$ cat config.mk
export PLATFORM = asap7
export DESIGN_NAME = ccff_chain_loader
export DESIGN_NICKNAME = d
export VERILOG_FILES = /design/src/rtl/ccff_pkg.sv /design/src/rtl/ccff_byte_serializer.sv /design/src/rtl/ccff_chain_loader.sv
export SDC_FILE = /design/constraint.sdc
export NUM_CORES = 1
export LEC_CHECK = 0
export ABC_AREA = 1
export BUFFER_PORTS_ARGS = -buffer_cell BUFx3_ASAP7_75t_R
export CORE_ASPECT_RATIO = 1.25
export CORE_UTILIZATION = 63
export CORNER = BC
export CTS_BUF_LIST = BUFx2_ASAP7_75t_R BUFx4_ASAP7_75t_R BUFx8_ASAP7_75t_R
export DETAILED_ROUTE_END_ITERATION = 8
export GPL_ROUTABILITY_DRIVEN = 0
export GPL_TIMING_DRIVEN = 0
export PLACE_DENSITY_LB_ADDON = 0.05
export SLEW_MARGIN = 40
export SYNTH_ARGS = -nofsm -noshare
export SYNTH_HDL_FRONTEND = slang
export SYNTH_SLANG_ARGS = --single-unit
$ cat constraint.sdc
# times in ps, capacitances in fF
create_clock -name prog_clk -period 300 [get_ports prog_clk]
set_input_delay 60 -clock prog_clk [delete_from_list [all_inputs] [get_ports prog_clk]]
set_output_delay 60 -clock prog_clk [all_outputs]
set_load 5 [all_outputs]
$ cat src/rtl/ccff_pkg.sv
// -----------------------------------------------------------------------------
// ccff_pkg
// Shared definitions for the configuration-chain loader:
//   - ccff_state_e   : pass sequencing states (IDLE / LOAD / CHECK / FINISH)
//   - CCFF_CHAIN_LEN : default number of config flops in the fabric chain
//   - CCFF_BYTE_W    : default width of the host data word
// -----------------------------------------------------------------------------
package ccff_pkg;

    localparam int CCFF_CHAIN_LEN = 16;
    localparam int CCFF_BYTE_W    = 8;

    typedef enum logic [1:0] {
        ST_IDLE   = 2'd0,
        ST_LOAD   = 2'd1,
        ST_CHECK  = 2'd2,
        ST_FINISH = 2'd3
    } ccff_state_e;

endpackage : ccff_pkg

$ cat src/rtl/ccff_byte_serializer.sv
// -----------------------------------------------------------------------------
// ccff_byte_serializer
// Accepts host bytes and releases them one bit per cycle, LSB first.
//
// Ports:
//   clk_i       : programming clock
//   rst_ni      : synchronous active-low reset
//   active_i    : a pass (LOAD or CHECK) is running
//   room_i      : the chain still needs more bits
//   flush_i     : the bit currently being released is the chain's last one;
//                 whatever is left in the buffer is thrown away
//   in_data_i   : host data word
//   in_valid_i  : host data word valid
//   in_ready_o  : a word is accepted this cycle when in_valid_i is high
//   shift_o     : a bit is being released this cycle
//   bit_o       : the bit being released
// -----------------------------------------------------------------------------
module ccff_byte_serializer
    import ccff_pkg::*;
#(
    parameter int BYTE_W = CCFF_BYTE_W
) (
    input  logic              clk_i,
    input  logic              rst_ni,
    input  logic              active_i,
    input  logic              room_i,
    input  logic              flush_i,
    input  logic [BYTE_W-1:0] in_data_i,
    input  logic              in_valid_i,
    output logic              in_ready_o,
    output logic              shift_o,
    output logic              bit_o
);

    localparam int BC_W = $clog2(BYTE_W + 1);

    logic [BYTE_W-1:0] buf_q, buf_d;
    logic [BC_W-1:0]   buf_cnt_q, buf_cnt_d;

    assign shift_o    = (buf_cnt_q != '0);
    assign bit_o      = buf_q[0];
    // A new word is only taken once the previous one is fully drained; this
    // is what produces the single bubble cycle per byte on the chain side.
    assign in_ready_o = active_i && !shift_o && room_i;

    always_comb begin
        buf_d     = buf_q;
        buf_cnt_d = buf_cnt_q;
        if (in_valid_i && in_ready_o) begin
            buf_d     = in_data_i;
            buf_cnt_d = BC_W'(BYTE_W);
        end else if (shift_o) begin
            buf_d     = buf_q >> 1;
            buf_cnt_d = flush_i ? '0 : (buf_cnt_q - BC_W'(1));
        end
    end

    always_ff @(posedge clk_i) begin
        if (!rst_ni) begin
            buf_q     <= '0;
            buf_cnt_q <= '0;
        end else begin
            buf_q     <= buf_d;
            buf_cnt_q <= buf_cnt_d;
        end
    end

endmodule : ccff_byte_serializer

$ cat src/rtl/ccff_chain_loader.sv
// -----------------------------------------------------------------------------
// ccff_chain_loader
// Streams host bytes into a CHAIN_LEN-long configuration shift chain (LOAD)
// or streams them again while comparing what falls out of the chain tail
// (CHECK), which also rewrites the chain with the same data.
//
// Ports:
//   prog_clk      : programming clock, also clocks the chain
//   prog_rst_n    : synchronous active-low reset; aborts a pass immediately
//   start         : pulse that begins a pass, honoured only when idle
//   verify        : sampled with start; 0 = LOAD, 1 = CHECK
//   in_data       : host word, shifted LSB first
//   in_valid      : host word valid
//   in_ready      : host word accepted this cycle
//   ccff_head     : serial bit into the chain (registered)
//   ccff_shift_en : chain shifts on this prog_clk edge (registered)
//   ccff_tail     : serial bit out of the chain
//   busy          : pass in progress
//   done          : one-cycle pulse at the end of a pass
//   err           : sticky mismatch flag of the last CHECK pass
//   err_cnt       : mismatches in the last CHECK pass, saturating at CHAIN_LEN
// -----------------------------------------------------------------------------
module ccff_chain_loader
    import ccff_pkg::*;
#(
    parameter int CHAIN_LEN = CCFF_CHAIN_LEN,
    parameter int BYTE_W    = CCFF_BYTE_W,
    parameter int CNT_W     = $clog2(CHAIN_LEN + 1)
) (
    input  logic              prog_clk,
    input  logic              prog_rst_n,
    input  logic              start,
    input  logic              verify,
    input  logic [BYTE_W-1:0] in_data,
    input  logic              in_valid,
    output logic              in_ready,
    output logic              ccff_head,
    output logic              ccff_shift_en,
    input  logic              ccff_tail,
    output logic              busy,
    output logic              done,
    output logic              err,
    output logic [CNT_W-1:0]  err_cnt
);

    localparam logic [CNT_W-1:0] LEN_C = CNT_W'(CHAIN_LEN);

    ccff_state_e      state_q, state_d;
    logic [CNT_W-1:0] bit_cnt_q, bit_cnt_d;
    logic             head_q, head_d;
    logic             shift_en_q, shift_en_d;
    logic             err_q, err_d;
    logic [CNT_W-1:0] err_cnt_q, err_cnt_d;

    logic ser_active;
    logic ser_room;
    logic ser_flush;
    logic ser_shift;
    logic ser_bit;

    assign ser_active = (state_q == ST_LOAD) || (state_q == ST_CHECK);
    assign ser_room   = (bit_cnt_q < LEN_C);
    // The bit being released now is the chain's final one.
    assign ser_flush  = (bit_cnt_q == (LEN_C - CNT_W'(1)));

    ccff_byte_serializer #(
        .BYTE_W (BYTE_W)
    ) u_ser (
        .clk_i      (prog_clk),
        .rst_ni     (prog_rst_n),
        .active_i   (ser_active),
        .room_i     (ser_room),
        .flush_i    (ser_flush),
        .in_data_i  (in_data),
        .in_valid_i (in_valid),
        .in_ready_o (in_ready),
        .shift_o    (ser_shift),
        .bit_o      (ser_bit)
    );

    always_comb begin
        state_d    = state_q;
        bit_cnt_d  = bit_cnt_q;
        head_d     = head_q;
        shift_en_d = ser_shift;
        err_d      = err_q;
        err_cnt_d  = err_cnt_q;

        if (ser_shift) begin
            head_d    = ser_bit;
            bit_cnt_d = bit_cnt_q + CNT_W'(1);
        end

        // While shift_en is high the chain tail still shows the flop that is
        // about to fall out; with an unchanged stream it equals head_q.
        if ((state_q == ST_CHECK) && shift_en_q && (ccff_tail != head_q)) begin
            err_d = 1'b1;
            if (err_cnt_q != LEN_C) begin
                err_cnt_d = err_cnt_q + CNT_W'(1);
            end
        end

        case (state_q)
            ST_IDLE: begin
                bit_cnt_d = '0;
                if (start) begin
                    if (verify) begin
                        state_d   = ST_CHECK;
                        err_d     = 1'b0;
                        err_cnt_d = '0;
                    end else begin
                        state_d = ST_LOAD;
                    end
                end
            end
            ST_LOAD, ST_CHECK: begin
                // Leave only after the final shift edge has actually happened.
                if ((bit_cnt_q == LEN_C) && shift_en_q) begin
                    state_d = ST_FINISH;
                end
            end
            ST_FINISH: begin
                state_d = ST_IDLE;
            end
            default: begin
                state_d = ST_IDLE;
            end
        endcase
    end

    always_ff @(posedge prog_clk) begin
        if (!prog_rst_n) begin
            state_q    <= ST_IDLE;
            bit_cnt_q  <= '0;
            head_q     <= 1'b0;
            shift_en_q <= 1'b0;
            err_q      <= 1'b0;
            err_cnt_q  <= '0;
        end else begin
            state_q    <= state_d;
            bit_cnt_q  <= bit_cnt_d;
            head_q     <= head_d;
            shift_en_q <= shift_en_d;
            err_q      <= err_d;
            err_cnt_q  <= err_cnt_d;
        end
    end

    assign ccff_head     = head_q;
    assign ccff_shift_en = shift_en_q;
    assign busy          = (state_q != ST_IDLE);
    assign done          = (state_q == ST_FINISH);
    assign err           = err_q;
    assign err_cnt       = err_cnt_q;

endmodule : ccff_chain_loader

* Word level (Yosys, flattened, before mapping)
Cells that the tools add are included.
** Storage, ports and cells
- Flip-flop bits (word level) :: 27
- Input bits :: 14
- Output and inout port bits :: 11
** Operators by class
- Add/subtract/negate cells :: 3
- Magnitude comparators :: 1
- Equality and inequality tests :: 9
- Mux-type cells :: 18
- Bitwise operators :: 1
- Reductions and logical operators :: 16
** Operators with widths (number)
- 2-to-1 mux 5 bit :: 5
- 2-to-1 mux 8 bit :: 2
- 2-to-1 mux 4 bit :: 3
- adder 5 x 1 -> 5 bit (second input constant) :: 2
- logical AND 1 bit :: 6
- 2-to-1 mux 2 bit :: 3
- case mux 2 bit (3 select lines) :: 1
- OR reduction 2 bit :: 3
- equality test 5 x 4 -> 1 bit (second input constant) :: 1
- equality test 5 bit (second input constant) :: 1
- less-than comparator 5 bit (second input constant) :: 1
- inequality test 5 bit (second input constant) :: 1
- equality test 2 bit (second input constant) :: 2
- 2-to-1 mux 1 bit :: 4
- inequality test 2 bit (second input constant) :: 2
- nonzero test 2 bit :: 2
- nonzero test 4 bit :: 1
- subtractor 4 x 1 -> 4 bit (second input constant) :: 1
- equality test 2 x 1 -> 1 bit (second input constant) :: 1
- logical NOT 2 bit :: 1
- AND reduction 2 bit :: 1
- logical NOT 1 bit :: 1
- logical OR 1 bit :: 1
- inequality test 1 bit :: 1
- inverter 1 bit :: 1

* Depth between registers and ports, before layout
Gate-level depths: netlist (run 1).
- Depth in word-level cells :: 7
- Depth in mapped cells :: 7
- Gate-level depth less buffers :: 7

* Hierarchy
From an unflattened synthesis (run 1), not the netlist that was laid out.
** Unflattened totals
- Cells, all modules :: 174
- Area total of the unflattened synthesis :: 23.153 µm²
** By module, submodules not included
- ccff_chain_loader :: times used 1, cells each 106, area each 14.230 µm², sequential area each 4.374 µm²
- ccff_byte_serializer :: times used 1, cells each 68, area each 8.923 µm², sequential area each 3.499 µm²

* Least setup slack after synthesis (run 1)
Ideal clock, no wire load.
- Path type :: register to output
- Start :: register u_ser.buf_cnt_q[0]
- End :: output in_ready
- Data arrival time :: 130.9 ps
- Slack :: 109.1 ps
- Cell stages (with the launch flop) :: 6
- Path buffers :: 1
- Path through :: DFFHQNx1 NAND2x2 NOR2x2 NAND2x2 BUFx6f NOR2x1
** Between the ends
- Cells in the longest elaborated chain, start to end :: 4
** RTL lines
- start: declaration :: RTL line ccff_byte_serializer.sv:38 : logic [BC_W-1:0] buf_cnt_q, buf_cnt_d;
- start signal: assignment :: RTL line ccff_byte_serializer.sv:64 : buf_cnt_q <= buf_cnt_d;
- nonzero test 4 bit :: RTL line ccff_byte_serializer.sv:40 : assign shift_o = (buf_cnt_q != '0);
- logical NOT 1 bit :: RTL line ccff_byte_serializer.sv:44 : assign in_ready_o = active_i && !shift_o && room_i;
- logical AND 1 bit (2 in series) :: RTL line ccff_byte_serializer.sv:44
- end: declaration :: RTL line ccff_chain_loader.sv:36 : output logic in_ready,
No other way between the ends.

* Worst setup path after layout (run 1)
Ends and elaborated chain as after synthesis.

==> flow_summary.yaml, run 1 <==
outcome:
  status: "finished, final reports clean"
yosys:
  yosysSeqAreaShare_pct: 36.6
  ys_warn_count: 1
  synth_nets: 187
  synthDistinctLibCells: 25
  synthCells: 173
  syn-mean-instance-area_um2: 0.124
  syn-cell-area_um2: 21.5
  ys_ff_latch: 27
critical_path:
  rr_endpoint: "u_ser.buf_q[1]$_SDFFE_PN0P_"
  reg2reg_from: "state_q[0]$_SDFFE_PN0P_"
  crit_slowest_cell: "DFFHQNx1"
  crit_chain: "NAND2x2 > NOR2x2 > NAND2x2 > BUFx6f > NOR2x1 > BUFx3"
  ff2ff_setup_slack_ps: 125
  path_class: "reg -> out"
  crit_fanout: 10
  required_ps: 240
  path_buf_inv: 2
  crit_top_cell: "NAND2x2"
  critPathCaptureType: "primary output"
  cp-start-kind: "flop"
  ff2ff_path_depth: 6
  cpPeakStageDelay_ps: 50
  crit_family: "simple AND/OR/NAND/NOR gates"
  cp.arrival_ps: 192
route:
  wl_m4_um: 29
  drc_errors: 0
  vias: 1383
  dr_wl_m3_um: 157
  m2Wirelength_um: 119
  wl_um: 317
  first_iter_violations: 5
  ant_nets: 0
  dr.pass1.iters: 2
  wl_per_cell_um: 1.28
  viasPerCell: 5.60
min_path:
  hold_end: "u_ser.buf_q[6]$_SDFFE_PN0P_"
  hp-class: "in -> reg"
  hold-path-cell-count: 3
  min_from: "in_data[6]"
floorplanning:
  start_util_pct: 66.8
  coreArea_um2: 32.2
  ioPinCount: 25
  die-area_um2: 61.6
  fp.dieW_um: 7.22
  die_h_um: 8.53
  core.rowCount: 23
sta:
  finalClockSkew_ps: 2.97
  finalHoldViolCount: 0
  setup_viol: 0
  slew_viol_final: 0
  max_freq_mhz: 3960
  fin_setup_tns_ps: 0
  tightest_slew_ps: 64.4
  rsz0062_at_grt: "false"
  period_share_pct: 84.1
  min_period_ps: 252
  relSlewSlack_pct: 79.9
finish:
  final_cell_mix: "INVx1, DFFHQNx1, BUFx3, NAND2x1, AOI21x1"
  antenna_cells: 0
  layout_commonest_cell: "INVx1"
  instances_no_fill: 247
  nets: 216
  area_delta_synth_final_pct: 17.4
  drive_gt1_share_pct: 31.8
clocking:
  cts_hold_buf: 0
  cts_setup_buffers: 0
  clk_latency_ps: 37
  cts.sinks: 27
  cts_tree: "built"
  cts.clk_slew.worst_paths_ps: 32
  cts_buffer_depth: 2
  numCtsBuffers: 3
  ctsResizeCount: 0
  cts_max_level: 1
  clockRootBuffer: "BUFx2"
global_route:
  grt_pass1_wl_um: 563
  grt_start_max_net_pins: 15
  grt_use_total_pct: 7.15
  grt_pass1_vias: 1394
  grt-ovfl-total: 0
power:
  power.leakage_nw: 15.8
  vdd_ir_drop_max_mv: 18.1
  powerDensity_nw_per_um2: 23300
place:
  numPortBuffers: 24
  dp_hpwl_um: 260
  dp.cells: 243
flow_run:
  cap_violations: 0
how the worst max path moves through the flow:
| stage | from | end | cells after the start |
|---|---|---|---|
| after floorplan | u_ser.buf_cnt_q[0]$_SDFFE_PP0P_ | in_ready | 5 |
| after global placement | u_ser.buf_cnt_q[0]$_SDFFE_PP0P_ | in_ready | 6 |
| after detailed placement | u_ser.buf_cnt_q[0]$_SDFFE_PP0P_ | in_ready | 6 |
| after CTS | u_ser.buf_cnt_q[0]$_SDFFE_PP0P_ | in_ready | 6 |
| after global routing | u_ser.buf_cnt_q[0]$_SDFFE_PP0P_ | in_ready | 6 |
| final | u_ser.buf_cnt_q[0]$_SDFFE_PP0P_ | in_ready | 6 |
Yosys cell counts:
cell type,instances,share of area (%)
INVx1,29,5.9
DFFHQNx1,27,37
AOI21x1,22,12
NAND2x1,22,9.0
AND2x2,13,5.3
NOR2x1,13,5.3
AND3x1,5,2.0
OAI21x1,5,2.7
AO21x1,4,1.6
NAND3x1,4,3.0
OA21x2,4,1.9
XOR2x2,4,3.0
INVx2,3,0.81
NAND2x2,3,2.0
OR2x2,3,1.2
NOR2x2,2,1.4
OR4x1,2,0.95
AND4x1,1,0.47
AO22x1,1,0.61
BUFx2,1,0.34
BUFx6f,1,0.68
NOR3x1,1,0.75
NOR3x2,1,1.4
OR3x1,1,0.41
XNOR2x2,1,0.75
per-layer routing:
metal | track usage (%) | vias up | share of wire, %
M4 | 2.90 | 13 | 9.1
M6 | 0 | 0 | 0
M1 | - | 594 | -
M7 | 0 | - | 0
M3 | 14.1 | 62 | 50
M2 | 15.5 | 714 | 38
M5 | 2.41 | 0 | 3.2
report_power, final:
part	internal, mW	switching (mW)	leakage [nW]	total [mW]
logic	0.120	0.201	11.2	0.321
clock network	0.0180	0.0397	0.174	0.0577
registers	0.187	0.0233	4.43	0.210
worst min-delay path, stage by stage:
cell and delay [ps]:
BUFx3 10, AOI21x1 8, AOI21x1 6
per-stage QoR:
stage               cell area [um2]  setup WS (ps)  utilization [%]  hold WS, ps  power, mW
CTS                            25.2           48.9             78.4         32.8      0.591
finish                         25.2           47.6             78.4         33.1      0.589
global route                   25.2           43.3             78.4         31.6      0.610
global placement               24.9           96.2             77.4         45.8      0.533
detailed placement             24.9           94.4             77.4         47.1      0.537
floorplan                      21.5            109                -         44.5      0.490
cells by family after synthesis:
family | Yosys count | share of synthesized area (%)
flops | 27 | 36.6
buf+inv | 34 | 7.73
simple gates | 71 | 33.1
compound gates | 36 | 18.8
xor+xnor | 5 | 3.73
state kept, by name (all words and copies together) (netlist names):
signal and flops:
u_ser.buf_q 8, ccff_head 1, err_cnt 5, err 1, state_q 2, ccff_shift_en 1, bit_cnt_q 5, u_ser.buf_cnt_q 4
cell type report:
cell class	count	area, um2
Buffer	2	0.219
Sequential cell	27	7.87
Inverter	32	1.44
Timing Repair Buffer	24	2.10
Clock buffer	4	0.292
Fill cell	155	6.97
Multi-Input combinational cell	112	12.0
Tap cell	46	1.34
No activity file was read; power rests on OpenSTA's default activity.
==> run 2, diff against run 1 <==
CORE_UTILIZATION = 53   (was 63)
clock period = 220 ps   (was 300 ps; I/O delays follow)
==> flow_summary.yaml, run 2 (same netlist as run 1, synthesis figures left out) <==
power:
  vdd_ir_drop_max_mv: 16.4
  powerDensity_nw_per_um2: 33300
  power.leakage_nw: 16.6
route:
  viasPerCell: 5.47
  dr.pass1.iters: 2
  first_iter_violations: 18
  wl_m4_um: 15
  wl_um: 346
  dr_wl_m3_um: 184
  wl_per_cell_um: 1.32
  m2Wirelength_um: 131
  vias: 1432
  ant_nets: 0
  drc_errors: 0
finish:
  nets: 225
  layout_commonest_cell: "BUFx3"
  utilization_pct: 66.4
  largest_reg_flops: 8
  area_delta_synth_final_pct: 21.8
  final_cell_mix: "BUFx3, INVx1, DFFHQNx1, NAND2x1, AOI21x1"
  stdcell_area_um2: 26.2
  regMostFlops: "u_ser.buf_q"
  antenna_cells: 0
  drive_gt1_share_pct: 35.2
sta:
  period_share_pct: 96.5
  slew_viol_final: 0
  finalClockSkew_ps: 4.21
  setup_viol: 0
  rsz0062_at_grt: "false"
  fin_setup_tns_ps: 0
  relSlewSlack_pct: 79.9
  finalHoldViolCount: 0
  max_freq_mhz: 4710
  tightest_slew_ps: 64.4
  min_period_ps: 212
clocking:
  cts.clk_slew.worst_paths_ps: 36
  cts_max_level: 1
  cts_hold_buf: 0
  clockRootBuffer: "BUFx2"
  cts_tree: "built"
  cts.sinks: 27
  numCtsBuffers: 3
  clk_latency_ps: 38
  cts_buffer_depth: 2
global_route:
  grt_pass1_wl_um: 591
  grt-ovfl-total: 0
  grt_pass1_vias: 1442
  grt_start_max_net_pins: 16
  grt_use_total_pct: 6.55
critical_path:
  reg2reg_from: "u_ser.buf_cnt_q[1]$_SDFFE_PP0P_"
  crit_chain: "NAND2x2 > NOR2x2 > NAND2x2 > BUFx6f > NOR2x1 > BUFx3"
  path_buf_inv: 2
  crit_top_cell: "NAND2x2"
  critPathCaptureType: "primary output"
  crit_family: "flip-flops"
  startpoint: "u_ser.buf_cnt_q[1]$_SDFFE_PP0P_"
  cp.arrival_ps: 168
  required_ps: 176
  path_class: "reg -> out"
  cpPeakStageDelay_ps: 49
  cp-start-kind: "flop"
  crit_fanout: 4
  crit_slowest_cell: "DFFHQNx1"
place:
  dp_hpwl_um: 278
  placed_area_um2: 25.1
  numPortBuffers: 24
floorplanning:
  ioPinCount: 25
  fp.dieW_um: 7.70
  start_util_pct: 54.5
  die-area_um2: 70.2
  coreArea_um2: 39.4
  core.rowCount: 26
  die_h_um: 9.12
flow_run:
  cap_violations: 0
min_path:
  min_from: "in_data[5]"
  hp-class: "in -> reg"
outcome:
  status: "finished, final reports clean"
-- run 2: changes by cell type in the layout (fill, tap and decap cells not counted), sizes merged --
cell,change
INV,+1
BUF,+8
-- run 2: worst paths after layout --
check	to	slack, ps	cells past startpoint
setup reg to reg	bit_cnt_q[3]$_SDFFE_PP0P_	47	8
hold reg to reg	err$_SDFF_PN0_	48	2
hold / removal	u_ser.buf_q[5]$_SDFFE_PN0P_	15	3
setup / recovery	in_ready	8	6
-- run 2: tightest hold or removal path, stage by stage --
cell and delay, ps:
BUFx3 10, AOI21x1 8, AOI21x1 6
-- run 2: area by class of cell --
class / count / area [um2]
Fill cell: 243 / 13.2
Multi-Input combinational cell: 112 / 12.0
Sequential cell: 27 / 7.89
Timing Repair Buffer: 33 / 2.89
Tap cell: 52 / 1.52
Inverter: 32 / 1.44
Clock buffer: 3 / 0.219
Buffer: 2 / 0.219
Clock inverter: 1 / 0.0583
-- run 2: per-stage QoR --
step	setup slack, ps	instances	hold slack, ps	total power, mW
floorplan	45.1	173	44.5	0.668
global placement	31.0	249	45.9	0.729
detailed placement	28.8	249	45.9	0.737
CTS	1.72	257	15.2	0.841
global route	1.42	262	14.1	0.901
finish	7.72	262	15.1	0.871
-- run 2: repair_timing --
| action | CTS | global route |
|---|---|---|
| gates resized for setup | 0 | 1 |
| setup endpoints to repair | 1 | 1 |
| setup buffers | 4 | 5 |
| pin swaps | 2 | 1 |
-- run 2: report_power, final --
part           switching, mW  leakage [nW]  total [mW]  internal (mW)
Combinational          0.293          12.0       0.508          0.215
Clock                 0.0580         0.163      0.0784         0.0204
Sequential            0.0291          4.47       0.285          0.256
-- run 2: per-layer routing --
metal	track usage, %	share of wire, %	vias to the layer above
M7	0	0	-
M1	-	-	612
M5	2.48	4.0	0
M4	1.42	4.3	18
M6	0	0	0
M2	13.0	38	764
M3	14.5	53	38
